**src/rtl/ttc_intr_pkg.sv**
```systemverilog
// Shared constants for the TTC interrupt controller: mode encodings, coalescing
// FSM states and default parameter values.
package ttc_intr_pkg;

  localparam int NUM_SRC_DEF  = 6;
  localparam int ID_W_DEF     = 3;
  localparam int COAL_TMO_DEF = 16;

  localparam logic MODE_LEVEL = 1'b0;
  localparam logic MODE_EDGE  = 1'b1;

  typedef logic [1:0] coal_state_t;
  localparam coal_state_t ST_IDLE  = 2'd0;
  localparam coal_state_t ST_ACCUM = 2'd1;
  localparam coal_state_t ST_FIRE  = 2'd2;

  function automatic logic [5:0] popcount32(input logic [31:0] v);
    logic [5:0] n;
    n = '0;
    for (int i = 0; i < 32; i++) n = n + 6'(v[i]);
    return n;
  endfunction

endpackage

```
**src/rtl/ttc_intr_sync.sv**
```systemverilog
// Per-source two-flop synchroniser plus history flop; produces an edge or
// level event depending on the source's mode bit.
module ttc_intr_sync
  import ttc_intr_pkg::*;
(
  input  logic pclk,
  input  logic n_p_reset,
  input  logic src,
  input  logic mode,
  output logic evt
);

  logic s1_reg, s2_reg, s3_reg;

  always_ff @(posedge pclk or negedge n_p_reset) begin
    if (!n_p_reset) begin
      s1_reg <= 1'b0;
      s2_reg <= 1'b0;
      s3_reg <= 1'b0;
    end else begin
      s1_reg <= src;
      s2_reg <= s1_reg;
      s3_reg <= s2_reg;
    end
  end

  // The history flop keeps running across mode changes, so a level that is
  // already high when switching to edge mode does not look like a new edge.
  assign evt = (mode == MODE_EDGE) ? (s2_reg & ~s3_reg) : s2_reg;

endmodule

```
**src/rtl/ttc_intr_ctrl.sv**
```systemverilog
// Interrupt controller: synchronised sources, sticky W1C status, enable/mode
// registers. Define TTC_INTR_COALESCE_EN to add count/timeout coalescing.
module ttc_intr_ctrl
  import ttc_intr_pkg::*;
#(
  parameter int NUM_SRC  = NUM_SRC_DEF,
  parameter int ID_W     = ID_W_DEF,
  parameter int COAL_TMO = COAL_TMO_DEF
) (
  input  logic               pclk,
  input  logic               n_p_reset,
  input  logic [NUM_SRC-1:0] src_in,
  input  logic [NUM_SRC-1:0] pwdata,
  input  logic               en_wr,
  input  logic               mode_wr,
  input  logic               clr_wr,
`ifdef TTC_INTR_COALESCE_EN
  input  logic [3:0]         coal_thresh,
`endif
  output logic               irq,
  output logic [ID_W-1:0]    irq_id,
  output logic [NUM_SRC-1:0] irq_status,
  output logic [NUM_SRC-1:0] irq_en_out,
  output logic [NUM_SRC-1:0] irq_mode_out
);

  localparam int ID_W_REQ = (NUM_SRC > 1) ? $clog2(NUM_SRC) : 1;

  if (NUM_SRC < 1 || NUM_SRC > 32 || ID_W != ID_W_REQ || COAL_TMO < 1 || COAL_TMO > 255)
  begin : g_param_check
    $error("ttc_intr_ctrl: illegal NUM_SRC/ID_W/COAL_TMO combination");
  end

  logic [NUM_SRC-1:0] en_reg, mode_reg, status_reg, status_next, evt;

  for (genvar gi = 0; gi < NUM_SRC; gi++) begin : g_src
    ttc_intr_sync u_sync (
      .pclk      (pclk),
      .n_p_reset (n_p_reset),
      .src       (src_in[gi]),
      .mode      (mode_reg[gi]),
      .evt       (evt[gi])
    );
    // A set in the same cycle as its clear wins, so no event is lost.
    assign status_next[gi] = (status_reg[gi] & ~(clr_wr & pwdata[gi])) | (evt[gi] & en_reg[gi]);
  end

  always_ff @(posedge pclk or negedge n_p_reset) begin
    if (!n_p_reset) begin
      en_reg     <= '0;
      mode_reg   <= '0;
      status_reg <= '0;
    end else begin
      status_reg <= status_next;
      if (en_wr)   en_reg   <= pwdata;
      if (mode_wr) mode_reg <= pwdata;
    end
  end

  always_comb begin
    irq_id = '0;
    for (int i = NUM_SRC - 1; i >= 0; i--) begin
      if (status_reg[i]) irq_id = ID_W'(i);
    end
  end

  assign irq_status   = status_reg;
  assign irq_en_out   = en_reg;
  assign irq_mode_out = mode_reg;

`ifdef TTC_INTR_COALESCE_EN
  coal_state_t state_reg, state_next;
  logic [3:0]  cnt_reg, cnt_next;
  logic [7:0]  tmr_reg, tmr_next;
  logic [5:0]  new_cnt;
  logic [5:0]  cnt_sum;

  assign new_cnt = popcount32(32'(status_next & ~status_reg));

  always_comb begin
    state_next = state_reg;
    cnt_next   = cnt_reg;
    tmr_next   = tmr_reg;
    cnt_sum    = 6'(cnt_reg) + new_cnt;
    case (state_reg)
      ST_IDLE: begin
        if (new_cnt != 6'd0) begin
          state_next = ST_ACCUM;
          cnt_next   = (new_cnt > 6'd15) ? 4'hF : new_cnt[3:0];
          tmr_next   = 8'd0;
        end
      end
      ST_ACCUM: begin
        cnt_next = (cnt_sum > 6'd15) ? 4'hF : cnt_sum[3:0];
        tmr_next = tmr_reg + 8'd1;
        if (cnt_next >= coal_thresh || tmr_next == 8'(COAL_TMO)) state_next = ST_FIRE;
      end
      ST_FIRE: begin
        if (status_next == '0) state_next = ST_IDLE;
      end
      default: state_next = ST_IDLE;
    endcase
  end

  always_ff @(posedge pclk or negedge n_p_reset) begin
    if (!n_p_reset) begin
      state_reg <= ST_IDLE;
      cnt_reg   <= '0;
      tmr_reg   <= '0;
    end else begin
      state_reg <= state_next;
      cnt_reg   <= cnt_next;
      tmr_reg   <= tmr_next;
    end
  end

  assign irq = (state_reg == ST_FIRE);
`else
  assign irq = |status_reg;
`endif

endmodule

```
**config.mk**
```make
export PLATFORM = ihp-sg13g2
export DESIGN_NAME = ttc_intr_ctrl
export DESIGN_NICKNAME = d
export VERILOG_FILES = /design/src/rtl/ttc_intr_pkg.sv /design/src/rtl/ttc_intr_sync.sv /design/src/rtl/ttc_intr_ctrl.sv
export SDC_FILE = /design/constraint.sdc
export NUM_CORES = 1
export LEC_CHECK = 0
export ABC_AREA = 1
export BUFFER_PORTS_ARGS = -buffer_cell sg13g2_buf_4
export CAP_MARGIN = 20
export CORE_AREA = 18 18 109 90
export DETAILED_ROUTE_END_ITERATION = 8
export DIE_AREA = 0 0 127 108
export PLACE_DENSITY = 0.61
export SYNTH_ARGS = -nofsm -noshare
export SYNTH_HDL_FRONTEND = slang
export SYNTH_SLANG_ARGS = --single-unit
```
**constraint.sdc**
```tcl
create_clock -name pclk -period 0.8 [get_ports pclk]
set_input_delay 0.24 -clock pclk [delete_from_list [all_inputs] [get_ports pclk]]
set_output_delay 0.24 -clock pclk [all_outputs]
set_load 0.02 [all_outputs]
```
### Word level (Yosys, flattened, before mapping)

Index checks and enable logic that the tools add are counted.

* bitwise gates (word level): 42
* multiplexer cells: 12
* reductions and logical operators: 1

Operators with widths (number)
* 1-bit bitwise AND: 24
* 3-bit 2-to-1 mux: 6
* 1-bit inverter: 12
* 1-bit 2-to-1 mux: 6
* 1-bit bitwise OR: 6
* 6-bit OR reduction: 1

* logic and storage cells: 76
* bits of input ports: 17
* register bits: 36
* output and inout bits: 22

### Longest topological paths before layout

Gate-level depths: netlist (run 1).

* word-level depth: 6
* depth in mapped cells: 5
* depth with buffers taken out: 5

### Cells and area by module

Synthesis (run 1) repeated with hierarchy kept, for this count alone.

* cells, all modules: 90
* area total of the unflattened synthesis: 2420.4 sq um

Modules (own cells, without submodules)
* ttc_intr_ctrl: area each 1408.0 sq um, times used 1, cells each 60
* ttc_intr_sync: area each 168.7 sq um, times used 6, cells each 5

### Worst setup path after synthesis (run 1)

Ideal clock, no wire load.

* path type: flip-flop to output port
* start point: register status_reg[1], in the netlist irq_status[1]
* end point: output port irq
* cell stages (with the launch flop): 3
* buffers on the path: 0
* path slack: 0.020 ns
* arrival: 0.540 ns
* path through: dfrbpq_1 > nor2_2 > nand4_1

* longest elaborated chain between the ends: 1

Ends and longest elaborated chain
* from (decl): RTL line ttc_intr_ctrl.sv:34 `logic [NUM_SRC-1:0] en_reg, mode_reg, status_reg, status_next, evt;`
* from (signal assigned): RTL line ttc_intr_ctrl.sv:54 `status_reg <= status_next;`
* 6-bit OR reduction: RTL line ttc_intr_ctrl.sv:119 `assign irq = |status_reg;`
* to (decl): RTL line ttc_intr_ctrl.sv:20 `output logic irq,`

Every way passes these cells.

### Worst setup path after layout (run 1)

* start point: register status_reg[4], in the netlist irq_status[4]
* end point: output port irq

The elaborated chain is that of the path after synthesis.

==> results of run 1 <==
==> metal layers <==
metal,track usage,part of all wire,vias to the layer above
Metal5,0,0,-
Metal4,0.001337,0.019,0
Metal3,0.08583,0.51,6
Metal2,0.1009,0.47,377
Metal1,-,-,460
==> power by group through the flow <==
stage | registers [mW] | logic, mW | clock network (mW)
after floorplan | 2.67 | 0.185 | 0
after global placement | 2.64 | 0.514 | 0
after detailed placement | 2.64 | 0.514 | 0
after CTS | 2.64 | 0.626 | 0.857
final | 2.65 | 0.662 | 0.832
after global routing | 2.66 | 0.712 | 0.929
==> cell usage in the layout (no fill, tap or decap) <==
cell type,netlist,routed
inv_1,5,9
buf_4,0,39
nand2b_1,6,6
buf_1,6,10
dfrbpq_1,36,19
nand3_1,6,6
dfrbpq_2,0,17
a21oi_1,8,6
buf_8,2,13
buf_2,0,3
nand4_1,1,1
nand2_2,1,3
nor2_2,2,2
mux2_1,12,12
a21oi_2,0,2
nor2b_2,0,1
inv_4,1,1
nand2_1,9,7
==> path summary, 6_finish.rpt <==
path,from,to,slack [ns],cells past startpoint
setup / recovery,irq_status[4]$_DFF_PN0_,irq,-0.20,4
max in group asynchronous,n_p_reset,g_src[0].u_sync.s2_reg$_DFF_PN0_,0.34,2
min in group asynchronous,n_p_reset,g_src[2].u_sync.s2_reg$_DFF_PN0_,0.23,1
hold reg to reg,g_src[1].u_sync.s1_reg$_DFF_PN0_,g_src[1].u_sync.s2_reg$_DFF_PN0_,0.19,0
setup reg to reg,irq_status[2]$_DFF_PN0_,irq_status[2]$_DFF_PN0_,0.23,4
hold / removal,src_in[4],g_src[4].u_sync.s1_reg$_DFF_PN0_,0.10,1
==> through the flow <==
step | hold WS (ns) | total power, mW | setup TNS [ns] | area [µm²]
after floorplan | 0.1836 | 2.859 | 0 | 2410
after global placement | 0.1837 | 3.150 | 0 | 2992
after detailed placement | 0.1842 | 3.156 | 0 | 2992
after CTS | 0.08929 | 4.122 | -1.085 | 3290
after global routing | 0.07358 | 4.299 | -1.431 | 3366
final | 0.1014 | 4.142 | -0.9206 | 3366
==> critical path, delay by kind of cell (launching register included) <==
kind | cells | cell delay, ns
flip-flops | 1 | 0.20
AND/OR/NAND/NOR | 1 | 0.13
buffers and inverters | 3 | 0.21
==> what timing repair did <==
item | 4_1_cts | 5_1_grt
resized for setup | 27 | 15
endpoints found under the setup margin | 16 | 20
pin swaps | 3 | 4
setup buffers | 4 | 4
==> layout make-up <==
type / instances / area [µm²]
fill: 339 / 2807
clock buffer: 9 / 130.6
timing repair buffer: 56 / 841.9
clock inverter: 4 / 21.77
sequential: 36 / 1794
inverter: 6 / 38.10
multi-input combinational: 46 / 538.9
==> logic make-up (layout without fill, tap and decap cells) <==
logic type	Yosys count	in the layout	synth area share
buffers and inverters	14	75	0.05346
and+or+nand+nor	26	26	0.09413
muxes	12	12	0.09036
AOI/OAI and AO/OA	8	8	0.03012
DFF	36	36	0.7319
==> impl_metrics.yaml, run 1 <==
detailed_routing:
  drt-initial-drc-count: 35
  dr_wl_metal3_um: 2167
  vias: 843
  metal2_length_um: 2016
  metal4WireLength_um: 79
  postRouteAntennaNets: 0
  vias_per_cell: 5.369
  routedWlPerCell_um: 27.15
  first_pass_iters: 4
  drc: 0
  wl_um: 4263
pwr:
  switching_share: 0.1784
  p_leak_nw: 203.8
  peakVddDrop_mv: 9.773
  power_density_nw_per_um2: 1231
  p_sw_uw: 738.8
  comb_power_share: 0.160
  pwr-share-seq: 0.639
  intPower_mw: 3.403
  pwr-share-clk: 0.201
finish:
  diodes: 0
  final_cell_count_no_fill: 157
  final_util: 0.5453
  layout-drive-gt1-share: 0.5159
  nets: 172
  areaGrowthSynthToFinish_pct: 39.68
setup_path:
  critPathRequiredTime_ns: 0.56
  crit_slowest_cell: "dfrbpq_2"
  critPathKind: "reg -> out"
  critical_path_peak_fanout: 3
  worst_setup_path_start_kind: "flip-flop"
  end_kind: "output port"
  slowest_delay_ns: 0.20
  path_cells: "inv_4 -> buf_8 -> nand4_1 -> buf_4"
  worstPathArrival_ns: 0.76
placement:
  gp_congestion: 0.5041
  dp.cells: 138
  hpwlAfterDp_um: 3134
  io_buffers: 38
  dp_slack_ns: 0.0004141
outcome:
  violations: "setup timing"
  status: "finished, violations left"
timing:
  rsz0062_at_grt: "yes"
  hold_viol_final: 0
  tightest_slew_ns: 0.1588
  maxSlewViolCount: 0
  finalSetupViolCount: 9
  period_share: 1.256
  clock_skew_ns: 0.004259
  post-route-min-period_ns: 1.005
  worst_slew_margin_rel: 0.9367
  drv_fanout: 0
  fin_ws_ns: -0.2046
  fmax_mhz: 995.4
floorplan:
  core_um2: 6173
  initial_core_util: 0.3904
  die_w_um: 127
  io_pins: 39
  taps: 0
  die-area_um2: 13720
  core.rowCount: 18
  die_y_um: 108
clocking:
  cts-root-buf: "buf_4"
  clockBufferDepth: 2
  h-tree-depth: 3
  cts.clk_slew.worst_paths_ns: 0.04
  cts_num_sinks: 36
  ctsHoldBuffers: 0
  cts_buffers: 9
  cts_tree: "built"
  insertion_delay_ns: 0.22
yosys:
  synthTopCellsByCount: "dfrbpq_1, mux2_1, nand2_1, a21oi_1"
  avgSynthCellArea_um2: 25.10
  synth_area_leaders: "dfrbpq_1, mux2_1, a21oi_1, nand2_1, nand2b_1"
  yosysMostFrequentCell: "dfrbpq_1"
  yosysWarnings: 1
  yosysSeqAreaShare: 0.7319
  synth_area_um2: 2410
  synthCells: 96
  synth_nets: 113
  synth.top_cell.area_share: 0.7319
  synth_seq_cells: 36
  yosysTopAreaCell: "dfrbpq_1"
  ys.flop_type: "dfrbpq_1"
  ys_types: 14
grt:
  grt_pass1_wl_um: 6652
  grt_usage: 0.04675
  grt_max_degree: 9
  antenna_found_initial: 0
  gr-total-overflow: 0
  grt_pass1_vias: 947
flow_run:
  cap_violations: 0
worst_hold_path:
  hold_class: "in -> reg"
Note: power is estimated with default switching activity, not from simulation.
==> run 2: changes to the inputs <==
--- a/config.mk
+++ b/config.mk
@@ -8,3 +8,3 @@
 export ABC_AREA = 1
-export BUFFER_PORTS_ARGS = -buffer_cell sg13g2_buf_4
+export BUFFER_PORTS_ARGS = -buffer_cell sg13g2_buf_2
 export CAP_MARGIN = 20
==> constraint.sdc (replaced) <==
create_clock -name pclk -period 0.8 [get_ports pclk]
set_input_delay 0.16 -clock pclk [delete_from_list [all_inputs] [get_ports pclk]]
set_output_delay 0.16 -clock pclk [all_outputs]
set_load 0.02 [all_outputs]
==> impl_metrics.yaml, run 2 (same netlist as run 1, synthesis figures left out) <==
outcome:
  status: "finished, violations left"
  violations: "setup timing"
floorplan:
  die_w_um: 127
  core.rowCount: 18
  initial_core_util: 0.3904
  taps: 0
  die_y_um: 108
  io_pins: 39
  die-area_um2: 13720
  core_um2: 6173
timing:
  fin_ws_ns: -0.1267
  post-route-min-period_ns: 0.9267
  maxSlewViolCount: 0
  drv_fanout: 0
  fmax_mhz: 1079
  clock_skew_ns: 0.004095
  finalSetupViolCount: 4
  worst_slew_margin_rel: 0.9455
  tightest_slew_ns: 0.1367
  period_share: 1.158
  rsz0062_at_grt: "yes"
  hold_viol_final: 0
detailed_routing:
  first_pass_iters: 4
  drc: 0
  routedWlPerCell_um: 27.82
  vias: 834
  postRouteAntennaNets: 0
  vias_per_cell: 5.451
  drt-initial-drc-count: 25
  wl_um: 4256
grt:
  grt_usage: 0.04623
  grt_pass1_vias: 911
  gr-total-overflow: 0
  grt_max_degree: 9
  grt_pass1_wl_um: 6501
  antenna_found_initial: 0
setup_path:
  cp.buffers_inverters: 2
  slowest_delay_ns: 0.20
  end_kind: "output port"
  crit_slowest_cell: "dfrbpq_2"
  cp.depth: 6
  path_cells: "inv_4 -> nand2_2 -> nand2_2 -> nand2_2 -> a21oi_2 -> buf_8"
  crit_family: "flip-flops"
  critPathKind: "reg -> out"
  r2r_start: "irq_status[1]$_DFF_PN0_"
  r2r_end: "irq_status[1]$_DFF_PN0_"
  critical_path_peak_fanout: 4
  r2r_slack_ns: 0.21
  critPathRequiredTime_ns: 0.64
  startpoint: "irq_status[4]$_DFF_PN0_"
  worstPathArrival_ns: 0.77
  cp_common_cell: "nand2_2"
  rr_worst_depth: 4
  worst_setup_path_start_kind: "flip-flop"
worst_hold_path:
  min_from: "src_in[0]"
  hold_class: "in -> reg"
  hold_depth: 1
  holdPathEnd: "g_src[0].u_sync.s1_reg$_DFF_PN0_"
finish:
  layout-drive-gt1-share: 0.4510
  fin_area_um2: 3084
  layout_commonest_cell: "buf_2"
  final_cell_count_no_fill: 153
  nets: 168
  diodes: 0
  layout_common_cells: "buf_2, dfrbpq_1, mux2_1"
  areaGrowthSynthToFinish_pct: 28.01
  final_util: 0.4997
clocking:
  cts_tree: "built"
  h-tree-depth: 3
  clockBufferDepth: 2
  insertion_delay_ns: 0.22
  cts_buffers: 9
  cts.clk_slew.worst_paths_ns: 0.04
  cts-root-buf: "buf_4"
  cts_num_sinks: 36
pwr:
  p_leak_nw: 211.6
  peakVddDrop_mv: 7.320
  power_density_nw_per_um2: 1295
placement:
  dpl_cell_area_um2: 2720
  gp_congestion: 0.5001
  hpwlAfterDp_um: 3179
  io_buffers: 38
  dp.cells: 133
  dp_slack_ns: 0.09962
flow_run:
  cap_violations: 0
[run 2: cell count changes in the layout (fill, tap and decap cells not counted), moves of 3 or more]
| cell | change |
|---|---|
| buf_1 | -5 |
| dfrbpq_1 | +11 |
| buf_8 | -7 |
| buf_2 | +34 |
| buf_4 | -29 |
| dfrbpq_2 | -11 |
| dlygate4sd3_1 | +3 |
[run 2: stage by stage]
stage / hold slack [ns] / TNS, ns / power, mW
detailed placement: 0.1842 / 0 / 3.054
global placement: 0.1849 / 0 / 3.043
finish: 0.02260 / -0.4290 / 3.995
CTS: 0.01163 / -0.4937 / 3.906
global route: -0.002554 / -0.7211 / 4.150
floorplan: 0.1836 / 0 / 2.859
[run 2: repair_timing]
item,CTS,global route
endpoints found under the setup margin,5,6
hold buffers,0,3
gates resized for setup,5,18
endpoints found under the hold margin,0,3
setup buffers,2,3
pin swaps,2,4
[run 2: layer usage]
| metal | wire length [µm] | track usage | vias to the layer above |
|---|---|---|---|
| Metal5 | 0 | 0 | - |
| Metal4 | 37 | 0 | 0 |
| Metal3 | 2144 | 0.08268 | 9 |
| Metal2 | 2074 | 0.1039 | 372 |
| Metal1 | - | - | 453 |
[run 2: worst max path at each step]
stage / endpoint / slack, ns
2_1_floorplan: irq / 0.10
3_3_place_gp: irq_id[0] / 0.10
3_5_place_dp: irq_id[0] / 0.1
4_1_cts: irq_id[0] / -0.13
5_1_grt: irq_id[0] / -0.19
6_report: irq_id[0] / -0.13
[run 2: layout make-up]
class | count | area (µm²)
Fill cell | 357 | 3088
Sequential cell | 36 | 1774
Timing Repair Buffer | 52 | 577.0
Multi-Input combinational cell | 46 | 542.5
Clock buffer | 9 | 130.6
Inverter | 6 | 38.10
Clock inverter | 4 | 21.77
[run 2: where the power goes]
group          switching [mW]  internal (mW)
clock                   0.402          0.426
sequential             0.0602           2.57
combinational           0.260          0.279
total                   0.723           3.27
